<file path="config.mk">
export PLATFORM = ihp-sg13g2
export DESIGN_NAME = axi_rd_arbiter
export DESIGN_NICKNAME = d
export VERILOG_FILES = /design/src/rtl/axi_rd_arbiter_pkg.sv /design/src/rtl/axi_rd_arbiter_pick.sv /design/src/rtl/axi_rd_arbiter.sv
export SDC_FILE = /design/constraint.sdc
export NUM_CORES = 1
export LEC_CHECK = 0
export ABC_AREA = 1
export BUFFER_PORTS_ARGS = -buffer_cell sg13g2_buf_4
export CAP_MARGIN = 15
export CORE_MARGIN = 20
export CORE_UTILIZATION = 47
export DETAILED_ROUTE_END_ITERATION = 6
export GPL_TIMING_DRIVEN = 0
export PLACE_DENSITY_LB_ADDON = 0.05
export SYNTH_ARGS = -nofsm -noshare
export SYNTH_HDL_FRONTEND = slang
export SYNTH_HIERARCHICAL = 1
export SYNTH_SLANG_ARGS = --single-unit
export TNS_END_PERCENT = 100
</file>
<file path="constraint.sdc">
create_clock -name aclk -period 1.14 [get_ports aclk]
set_input_delay 0 -clock aclk [delete_from_list [all_inputs] [get_ports aclk]]
set_output_delay 0 -clock aclk [all_outputs]
set_load 0.05 [all_outputs]
</file>
<file path="src/rtl/axi_rd_arbiter_pkg.sv">
// rtl/axi_rd_arbiter_pkg.sv - shared encodings for the read arbiter (states, client ids, AXI constants)
package axi_rd_arbiter_pkg;

  typedef enum logic [1:0] {
    ST_IDLE = 2'd0,
    ST_ADDR = 2'd1,
    ST_DATA = 2'd2,
    ST_RESP = 2'd3
  } rd_state_e;

  localparam logic [1:0] CL_ICACHE = 2'd0;
  localparam logic [1:0] CL_DCACHE = 2'd1;
  localparam logic [1:0] CL_IUNC   = 2'd2;
  localparam logic [1:0] CL_DUNC   = 2'd3;

  localparam logic [1:0] AXI_BURST_INCR = 2'b01;
  localparam logic [2:0] AXI_SIZE_4B    = 3'd2;
  localparam logic [3:0] AXI_CACHE_WB   = 4'b1111;
  localparam logic [3:0] AXI_CACHE_DEV  = 4'b0010;
  localparam logic [1:0] AXI_RESP_OKAY  = 2'b00;

  function automatic int cache_blk_size(input int blk_words);
    return 32 * blk_words;
  endfunction

  function automatic logic is_cached(input logic [1:0] idx);
    return (idx == CL_ICACHE) || (idx == CL_DCACHE);
  endfunction

  function automatic logic is_uncached(input logic [1:0] idx);
    return (idx == CL_IUNC) || (idx == CL_DUNC);
  endfunction

endpackage

</file>
<file path="src/rtl/axi_rd_arbiter_pick.sv">
// rtl/axi_rd_arbiter_pick.sv - combinational 4-way picker: first requester found from ptr upwards, mod 4
module axi_rd_arbiter_pick (
  input  logic [3:0] req,
  input  logic [1:0] ptr,
  output logic [3:0] grant
);

  logic [1:0] cand;
  logic       found;

  always_comb begin
    grant = '0;
    found = 1'b0;
    cand  = '0;
    for (int i = 0; i < 4; i++) begin
      cand = ptr + 2'(i);
      if (req[cand] && !found) begin
        grant[cand] = 1'b1;
        found       = 1'b1;
      end
    end
  end

endmodule

</file>
<file path="src/rtl/axi_rd_arbiter.sv">
// rtl/axi_rd_arbiter.sv - single-outstanding AXI4 read arbiter for four cache/uncached clients
// Optional round-robin arbitration with RD_ARB_RR_EN; default is fixed priority 2 > 3 > 0 > 1.
module axi_rd_arbiter
  import axi_rd_arbiter_pkg::*;
#(
  parameter int         BLK_WORDS = 4,
  parameter logic [3:0] ARID      = 4'h0
) (
  input  logic                               aclk,
  input  logic                               aresetn,
  input  logic [3:0]                         req,
  input  logic [127:0]                       req_addr,
  output logic [3:0]                         ack,
  output logic [3:0]                         rsp_valid,
  output logic [cache_blk_size(BLK_WORDS)-1:0] rsp_data,
  output logic                               rsp_err,
  output logic [3:0]                         m_axi_arid,
  output logic [31:0]                        m_axi_araddr,
  output logic [7:0]                         m_axi_arlen,
  output logic [2:0]                         m_axi_arsize,
  output logic [1:0]                         m_axi_arburst,
  output logic                               m_axi_arlock,
  output logic [3:0]                         m_axi_arcache,
  output logic [2:0]                         m_axi_arprot,
  output logic                               m_axi_arvalid,
  input  logic                               m_axi_arready,
  input  logic [3:0]                         m_axi_rid,
  input  logic [31:0]                        m_axi_rdata,
  input  logic [1:0]                         m_axi_rresp,
  input  logic                               m_axi_rlast,
  input  logic                               m_axi_rvalid,
  output logic                               m_axi_rready
);

  localparam int CACHE_BLK_SIZE = cache_blk_size(BLK_WORDS);

  rd_state_e                 state_q, state_d;
  logic [1:0]                idx_q, win_idx, ptr;
  logic [3:0]                grant;
  logic [31:0]               addr_q;
  logic [2:0]                beat_cnt_q;
  logic [CACHE_BLK_SIZE-1:0] buf_q;
  logic                      err_q;
  logic [7:0]                arlen_cur;
  logic                      in_addr, ar_hs, r_beat, r_end;
  logic                      unused_rid;

  assign unused_rid = ^m_axi_rid;

  axi_rd_arbiter_pick u_pick (
    .req   (req),
    .ptr   (ptr),
    .grant (grant)
  );

  always_comb begin
    win_idx = '0;
    for (int i = 0; i < 4; i++) begin
      if (grant[i]) win_idx = 2'(i);
    end
  end

`ifdef RD_ARB_RR_EN
  logic [1:0] ptr_q;

  always_ff @(posedge aclk or negedge aresetn) begin
    if (!aresetn)   ptr_q <= CL_ICACHE;
    else if (ar_hs) ptr_q <= idx_q + 2'd1;
  end

  assign ptr = ptr_q;
`else
  // Fixed order 2,3,0,1 is exactly a rotating search that always starts at client 2.
  assign ptr = CL_IUNC;
`endif

  assign in_addr   = (state_q == ST_ADDR);
  assign arlen_cur = is_cached(idx_q) ? 8'(BLK_WORDS - 1) : 8'd0;
  assign ar_hs     = in_addr && m_axi_arready;
  assign r_beat    = (state_q == ST_DATA) && m_axi_rvalid;
  assign r_end     = r_beat && (m_axi_rlast || ({5'd0, beat_cnt_q} == arlen_cur));

  always_comb begin
    state_d = state_q;
    case (state_q)
      ST_IDLE: if (req != 4'd0)   state_d = ST_ADDR;
      ST_ADDR: if (m_axi_arready) state_d = ST_DATA;
      ST_DATA: if (r_end)         state_d = ST_RESP;
      ST_RESP:                    state_d = ST_IDLE;
      default:                    state_d = ST_IDLE;
    endcase
  end

  always_ff @(posedge aclk or negedge aresetn) begin
    if (!aresetn) state_q <= ST_IDLE;
    else          state_q <= state_d;
  end

  always_ff @(posedge aclk or negedge aresetn) begin
    if (!aresetn) begin
      idx_q      <= '0;
      addr_q     <= '0;
      beat_cnt_q <= '0;
      buf_q      <= '0;
      err_q      <= 1'b0;
    end else begin
      if (state_q == ST_IDLE && req != 4'd0) begin
        idx_q  <= win_idx;
        addr_q <= req_addr[{win_idx, 5'b0} +: 32];
      end
      if (r_beat) begin
        for (int w = 0; w < BLK_WORDS; w++) begin
          if (beat_cnt_q == 3'(w)) buf_q[32*w +: 32] <= m_axi_rdata;
        end
        beat_cnt_q <= beat_cnt_q + 3'd1;
        if (m_axi_rresp != AXI_RESP_OKAY) err_q <= 1'b1;
      end
      if (state_q == ST_RESP) begin
        beat_cnt_q <= '0;
        buf_q      <= '0;
        err_q      <= 1'b0;
      end
    end
  end

  // AR fields are held at zero outside ADDR so the bus is quiet between transfers.
  assign m_axi_arid    = ARID;
  assign m_axi_arvalid = in_addr;
  assign m_axi_araddr  = in_addr ? addr_q : 32'd0;
  assign m_axi_arlen   = in_addr ? arlen_cur : 8'd0;
  assign m_axi_arsize  = in_addr ? AXI_SIZE_4B : 3'd0;
  assign m_axi_arburst = in_addr ? AXI_BURST_INCR : 2'd0;
  assign m_axi_arcache = !in_addr ? 4'd0 : (is_uncached(idx_q) ? AXI_CACHE_DEV : AXI_CACHE_WB);
  assign m_axi_arlock  = 1'b0;
  assign m_axi_arprot  = 3'd0;
  assign m_axi_rready  = (state_q == ST_DATA);

  assign ack       = ar_hs ? (4'b0001 << idx_q) : 4'd0;
  assign rsp_valid = (state_q == ST_RESP) ? (4'b0001 << idx_q) : 4'd0;
  assign rsp_data  = (state_q == ST_RESP) ? buf_q : '0;
  assign rsp_err   = (state_q == ST_RESP) && err_q;

endmodule
</file>
==> impl_metrics.py, run 1 <==
metrics = {
    "sta": {
        "endpoint_type": "top-level output",
        "grt-worst-endpoint": "ack[1]",
    },
    "placement": {
        "place_inst": 1736,
        "io_buffer_count": 349,
        "gp_congestion": 0.626,
        "dp_hpwl_mm": 44.5,
    },
    "run_status": {
        "error": "[ERROR DPL-0033] detailed placement checks failed during check placement.",
        "failing_step": "global routing",
        "outcome": "aborted with a tool error",
    },
    "yosys": {
        "synth_area_per_cell_sq_um": 13.7,
        "synth_area_sq_mm": 0.0171,
        "synth_warnings": 4,
        "synth_cells": 1249,
    },
    "floorplanning": {
        "initial_core_util": 0.485,
        "num_io_pins": 371,
        "die_h_um": 231,
        "rows": 49,
        "dieWidth_um": 231,
    },
    "clock_network": {
        "cts.sinks": 168,
        "root_buffer": "buf_8",
        "max-clock-path-buffers": 3,
        "cts_made_buffers": 49,
        "htree_levels": 5,
    },
    "grt": {
        "antenna_found_initial": 0,
        "grt_max_degree": 17,
    },
}
through the flow:
step           hold WS, ns  cell area, sq um  setup WS [ns]
2_1_floorplan       0.0970             17400        -0.0391
4_1_cts           0.000690             31700         -0.249
3_3_place_gp         0.214             22500         -0.315
3_5_place_dp         0.220             23200         -0.707
repair_timing:
action,CTS
hold endpoints to repair,161
setup buffers,45
setup endpoints to repair,332
pin swaps,23
resized for setup,554
hold buffers,160
==> inputs of run 2 (changes only) <==
--- a/config.mk
+++ b/config.mk
@@ -9,10 +9,10 @@
 export BUFFER_PORTS_ARGS = -buffer_cell sg13g2_buf_4
 export CAP_MARGIN = 15
 export CORE_MARGIN = 20
-export CORE_UTILIZATION = 47
+export CORE_UTILIZATION = 35
 export DETAILED_ROUTE_END_ITERATION = 6
 export GPL_TIMING_DRIVEN = 0
-export PLACE_DENSITY_LB_ADDON = 0.05
+export PLACE_DENSITY_LB_ADDON = 0.15
 export SYNTH_ARGS = -nofsm -noshare
 export SYNTH_HDL_FRONTEND = slang
 export SYNTH_HIERARCHICAL = 1
==> constraint.sdc (replaced) <==
create_clock -name aclk -period 1.5 [get_ports aclk]
set_input_delay 0 -clock aclk [delete_from_list [all_inputs] [get_ports aclk]]
set_output_delay 0 -clock aclk [all_outputs]
set_load 0.05 [all_outputs]
==> run 2 against run 1 <==
The flow now finishes, with violations (max-fanout violations). Synthesized cell count is the same. Area after synthesis is the same.
==> impl_metrics.py, run 2 <==
metrics = {
    "run_status": {
        "outcome": "finished with violations",
        "violations": "max-fanout violations",
    },
    "detailed_routing": {
        "drt-metal2-wl_mm": 31.3,
        "totalWireLength_mm": 60.5,
        "ant_nets": 0,
        "wl_metal3_mm": 26.8,
        "drt-pass1-iter-count": 4,
        "dr_total_vias": 10800,
        "post-route-drc-count": 0,
        "viasPerCell": 5.47,
        "highest_layer": "Metal5",
        "drtIter0Drc": 591,
        "wl_per_cell_um": 30.7,
        "wl_metal4_mm": 2.36,
    },
    "layout": {
        "nNetsFinal": 2139,
        "final_common_cell": "nand2_1",
        "layout-drive-gt1-share": 0.301,
        "multiInputGateArea_sq_mm": 0.00736,
        "largest_registers": "buf_q: 128 flops, addr_q: 32 flops, beat_cnt_q: 3 flops",
        "num_antenna_cells": 0,
        "regMostFlops": "buf_q",
        "fin_cells": 1970,
        "syn_to_final_growth_pct": 68.1,
        "largest_register_ffs": 128,
        "most-common-layout-cells": "nand2_1, buf_4, dfrbpq_1, o21ai_1, dlygate4sd3_1",
        "regArea_sq_mm": 0.00823,
        "fillCellCount": 2478,
    },
    "placement": {
        "dp_hpwl_mm": 46.0,
        "post-place-ws_ns": -0.436,
        "place_inst": 1737,
        "gp_congestion": 0.610,
        "io_buffer_count": 349,
    },
    "sta": {
        "tns_ns": 0,
        "setup_violations": 0,
        "fin_crit_ns": 1.43,
        "drv_fanout": 1,
        "period_share": 0.952,
        "fin_ws_ns": 0.0717,
        "slew_viol_final": 0,
        "worst_pin_slew_ns": 0.314,
        "relSlewSlack": 0.875,
        "max_freq_mhz": 700,
        "finalHoldViolCount": 0,
        "fin_worst_skew_ns": 0.00543,
    },
    "setup_path": {
        "cp.arrival_ns": 1.43,
        "crit_family": "buffers and inverters",
        "critPathKind": "flip-flop to output port",
        "cp.depth": 7,
        "crit_buf_inv": 5,
        "max_stage_delay_ns": 0.20,
        "cp_max_fo": 8,
        "critPathCaptureType": "output port",
        "crit_chain": "nand2_2, buf_8, buf_1, buf_4, buf_1, nor2b_1, buf_4",
        "startpoint_type": "flip-flop",
        "cp.required_ns": 1.50,
        "worst_path_max_delay_cell": "dfrbpq_2",
        "r2r_cells": 10,
    },
    "floorplanning": {
        "dieArea_sq_mm": 0.0680,
        "die_h_um": 261,
        "rows": 57,
        "dieWidth_um": 261,
        "initial_core_util": 0.359,
        "taps": 0,
        "num_io_pins": 371,
        "core_area_sq_mm": 0.0475,
    },
    "grt": {
        "grt_overflow": 0,
        "grtUsageTotal": 0.115,
        "grt_pass1_vias": 11300,
        "grt_max_degree": 17,
        "antenna_found_initial": 0,
        "grt_pass1_wl_mm": 87.9,
    },
    "clock_network": {
        "clkTransAtPathRegs_ns": 0.03,
        "cts.sinks": 168,
        "root_buffer": "buf_8",
        "cts_made_buffers": 49,
        "max-clock-path-buffers": 3,
        "clk_latency_ns": 0.38,
        "htree_levels": 5,
        "cts_tree": "built",
    },
    "hold_path": {
        "hp-class": "primary input to flip-flop",
        "min_path_cells": 6,
    },
    "yosys": {
        "synth_area_per_cell_sq_um": 13.7,
        "synth_cells": 1249,
        "synth_warnings": 4,
        "synth_area_sq_mm": 0.0171,
    },
    "run": {
        "maxCapViolations": 0,
    },
    "power": {
        "cellPowerDensity_mw_per_mm2": 812,
        "ir_worst_vdd_uv": 12900,
        "p_leak_nw": 1470,
    },
}
-- run 2: path summary, 6_finish.rpt --
kind | start | end | slack (ns)
max in group asynchronous | aresetn | buf_q[114] | 0.60
min in group asynchronous | aresetn | buf_q[73] | 0.30
worst max-delay path | state_q[1] | rsp_data[25] | 0.07
worst min-delay path | req_addr[22] | addr_q[22] | 0.01
worst min register to register | buf_q[25] | buf_q[25] | 0.29
worst max register to register | state_q[0] | buf_q[73] | 0.12
-- run 2: worst min-delay path: cells and delay by family --
kind | cells | cell delay, ns
AND/OR/NAND/NOR | 5 | 0.29
buffers and inverters | 1 | 0.06
-- run 2: area by class of cell --
class,instances,share of cell area
inverters,101,0.0206
multi-input cells,875,0.256
flip-flops and latches,168,0.287
clock buffers,49,0.0524
plain buffers,103,0.0428
clock inverters,8,0.00152
repair buffers,632,0.330
tie cells,34,0.00860
-- run 2: routing by layer --
metal / up-vias / track usage
Metal5: - / 0
Metal4: 4 / 0.00625
Metal3: 283 / 0.181
Metal2: 5088 / 0.285
Metal1: 5397 / -
-- run 2: what timing repair did --
item / 4_1_cts / 5_1_grt
pin swaps: 4 / 4
resized for setup: 125 / 82
setup buffers: 4 / 8
gates cloned: 0 / 0
hold buffers: 163 / 0
setup endpoints to repair: 247 / 237
endpoints found under the hold margin: 159 / 0
-- run 2: power by group --
group	switching [mW]	internal, mW	total (mW)
clock	1.53	3.18	4.71
combinational	5.48	4.16	9.64
sequential	0.446	8.49	8.93
-- run 2: stage by stage --
step	power (mW)	hold slack [ns]	instance area [sq um]	util
detailed placement	17.3	0.222	23100	0.487
finish	23.3	0.00982	28700	0.604
global route	24.4	0.0307	28700	0.604
global placement	16.8	0.215	22400	0.471
floorplan	14.0	0.0970	17300	-
CTS	22.9	0.00402	28100	0.593
Power figures use the tool's default switching activity.
==> inputs of run 3 (changes only) <==
--- a/config.mk
+++ b/config.mk
@@ -9,7 +9,7 @@
 export BUFFER_PORTS_ARGS = -buffer_cell sg13g2_buf_4
 export CAP_MARGIN = 15
 export CORE_MARGIN = 20
-export CORE_UTILIZATION = 35
+export CORE_UTILIZATION = 30
 export DETAILED_ROUTE_END_ITERATION = 6
 export GPL_TIMING_DRIVEN = 0
 export PLACE_DENSITY_LB_ADDON = 0.15
==> run 3 against run 2 <==
Routed wire length increased by 3.5%. Hold slack improved by 0.0016 ns. Sequential share of layout area decreased by 0.23 points. The flow still finishes with violations (max-fanout violations). Count of clock-buffer cells in the layout unchanged. Critical path depth rose by 3. Utilization decreased by 8.6 points. Sequential power about the same. Maximum frequency increased by 1.1%. Critical endpoint is now rsp_data[70]. Highest routed layer unchanged. Non-clock buffer count is 13 lower.
==> impl_metrics.py, run 3 (synthesis results as in run 2) <==
metrics = {
    "grt": {
        "grt_pass1_vias": 11400,
        "grt_overflow": 0,
        "grtUsageTotal": 0.105,
        "grt_max_degree": 17,
        "grt_pass1_wl_mm": 90.2,
        "antenna_found_initial": 0,
    },
    "clock_network": {
        "cts_tree": "built",
        "cts_made_buffers": 49,
        "cts.sinks": 168,
        "htree_levels": 5,
        "root_buffer": "buf_8",
        "clk_latency_ns": 0.37,
        "max-clock-path-buffers": 3,
        "clkTransAtPathRegs_ns": 0.03,
    },
    "floorplanning": {
        "die_h_um": 278,
        "dieWidth_um": 278,
        "num_io_pins": 371,
        "rows": 62,
        "core_area_sq_mm": 0.0558,
        "initial_core_util": 0.306,
        "dieArea_sq_mm": 0.0775,
        "taps": 0,
    },
    "setup_path": {
        "cp_common_cell": "buf_16",
        "regToRegSetupSlack_ns": 0.10,
        "worst_path_max_delay_cell": "dfrbpq_2",
        "r2r-end": "buf_q[22]",
        "r2r_start": "state_q[0]",
        "critPathCaptureType": "output port",
        "cp.arrival_ns": 1.41,
        "startpoint_type": "flip-flop",
        "r2r_cells": 10,
        "crit_family": "buffers and inverters",
        "crit_buf_inv": 8,
        "critPathKind": "flip-flop to output port",
        "max_stage_delay_ns": 0.20,
        "cp.required_ns": 1.50,
        "cp_max_fo": 8,
        "crit_chain": "nand2_2, buf_8, buf_16, buf_16, buf_16, buf_16, buf_16, buf_16, nor2_2, buf_8",
    },
    "power": {
        "p_total_mw": 23.8,
        "switchingPower_mw": 7.73,
        "internal-power_mw": 16.1,
        "ir_worst_vdd_uv": 19000,
        "cellPowerDensity_mw_per_mm2": 824,
        "clockPowerShare": 0.202,
        "p_comb_frac": 0.422,
        "power_switching_share": 0.325,
        "p_leak_nw": 1960,
        "seqPwrFrac": 0.376,
    },
    "run": {
        "maxCapViolations": 0,
    },
    "sta": {
        "fin_crit_ns": 1.41,
        "max_freq_mhz": 708,
        "period_share": 0.942,
        "finalHoldViolCount": 0,
        "fin_ws_ns": 0.0876,
        "fin_worst_skew_ns": 0.00518,
        "hold_slack_ns": 0.0115,
        "worst_pin_slew_ns": 0.290,
        "relSlewSlack": 0.884,
        "setup_violations": 0,
        "drv_fanout": 1,
        "slew_viol_final": 0,
    },
    "detailed_routing": {
        "viasPerCell": 5.43,
        "drtIter0Drc": 507,
        "dr_total_vias": 10600,
        "ant_nets": 0,
        "post-route-drc-count": 0,
        "wl_per_cell_um": 32.0,
        "drt-pass1-iter-count": 4,
        "totalWireLength_mm": 62.7,
    },
    "hold_path": {
        "min_path_cells": 6,
        "hp-class": "primary input to flip-flop",
        "min-delay-start": "req_addr[14]",
        "worstHoldEndpoint": "addr_q[14]",
    },
    "layout": {
        "num_antenna_cells": 0,
        "largest_registers": "buf_q: 128 flops, addr_q: 32 flops, beat_cnt_q: 3 flops",
        "fin_cells": 1957,
        "most-common-layout-cells": "nand2_1, buf_4, dfrbpq_1, o21ai_1, dlygate4sd3_1",
        "nNetsFinal": 2126,
        "fillCellCount": 3222,
        "fin_util": 0.518,
        "largest_register_ffs": 128,
        "layout-drive-gt1-share": 0.316,
        "regMostFlops": "buf_q",
        "final_common_cell": "nand2_1",
        "syn_to_final_growth_pct": 69.5,
    },
    "placement": {
        "io_buffer_count": 349,
        "post-place-ws_ns": -0.467,
        "dp_hpwl_mm": 49.2,
        "place_inst": 1734,
        "gp_congestion": 0.594,
    },
    "run_status": {
        "violations": "max-fanout violations",
        "outcome": "finished with violations",
    },
}
run 3: changes by cell type in the layout (fill, tap and decap cells not counted), sizes merged:
cell	previous run	this run
dlygate4sd3	163	152
buf	621	619
run 3: per-layer routing:
layer   up-vias  global-route usage  wire length (um)
Metal2     4983               0.250             31700
Metal3      272               0.172             28600
Metal4        4             0.00629              2360
Metal5        -                   0                44
Metal1     5377                   -                 -
run 3: cell type report:
cell class | count | area (sq um) | share of cell area
plain buffers | 103 | 1310 | 0.0452
flip-flops and latches | 168 | 8230 | 0.285
clock buffers | 49 | 1500 | 0.0520
repair buffers | 619 | 9540 | 0.330
clock inverters | 8 | 43.5 | 0.00151
tie cells | 34 | 247 | 0.00854
inverters | 101 | 590 | 0.0204
multi-input cells | 875 | 7440 | 0.257
run 3: repair_timing:
item,in CTS,in global routing
setup buffers,4,9
pin swaps,7,8
cloned,0,0
setup endpoints to repair,262,216
gates resized for setup,193,71
endpoints found under the hold margin,163,0
hold buffers,152,0
run 3: how the worst max path moves through the flow:
stage                           from  cells past startpoint          endpoint  slack (ns)
after floorplan           state_q[0]                      6  m_axi_arcache[2]        0.03
after global placement        req[3]                     17        addr_q[27]       -0.08
after detailed placement      req[2]                     19        addr_q[27]       -0.47
after CTS                 state_q[1]                     10      rsp_data[93]       -0.04
after global routing          req[3]                     17         addr_q[2]      -0.009
final                     state_q[0]                     10      rsp_data[70]        0.09
run 3: metrics by stage:
stage               instance area (sq um)  setup TNS (ns)
floorplan                           17300               0
global placement                    22400           -1.74
detailed placement                  23100          -43.07
CTS                                 28400          -0.370
global route                        28900         -0.0259
finish                              28900               0
run 3: tightest hold or removal path, cell delays in order:
cell	delay (ns)
buf_4	0.05
nor2b_1	0.06
nor2_1	0.06
nand2_1	0.07
nand3_1	0.06
nand2_1	0.04
run 3: power groups by stage:
stage	clock network (mW)	logic (mW)	registers [mW]
final	4.81	10.1	8.95
after floorplan	0	5.14	8.85
after CTS	4.85	9.70	8.95
after detailed placement	0	8.43	8.98
after global routing	5.05	10.8	9.05
after global placement	0	7.92	9.00
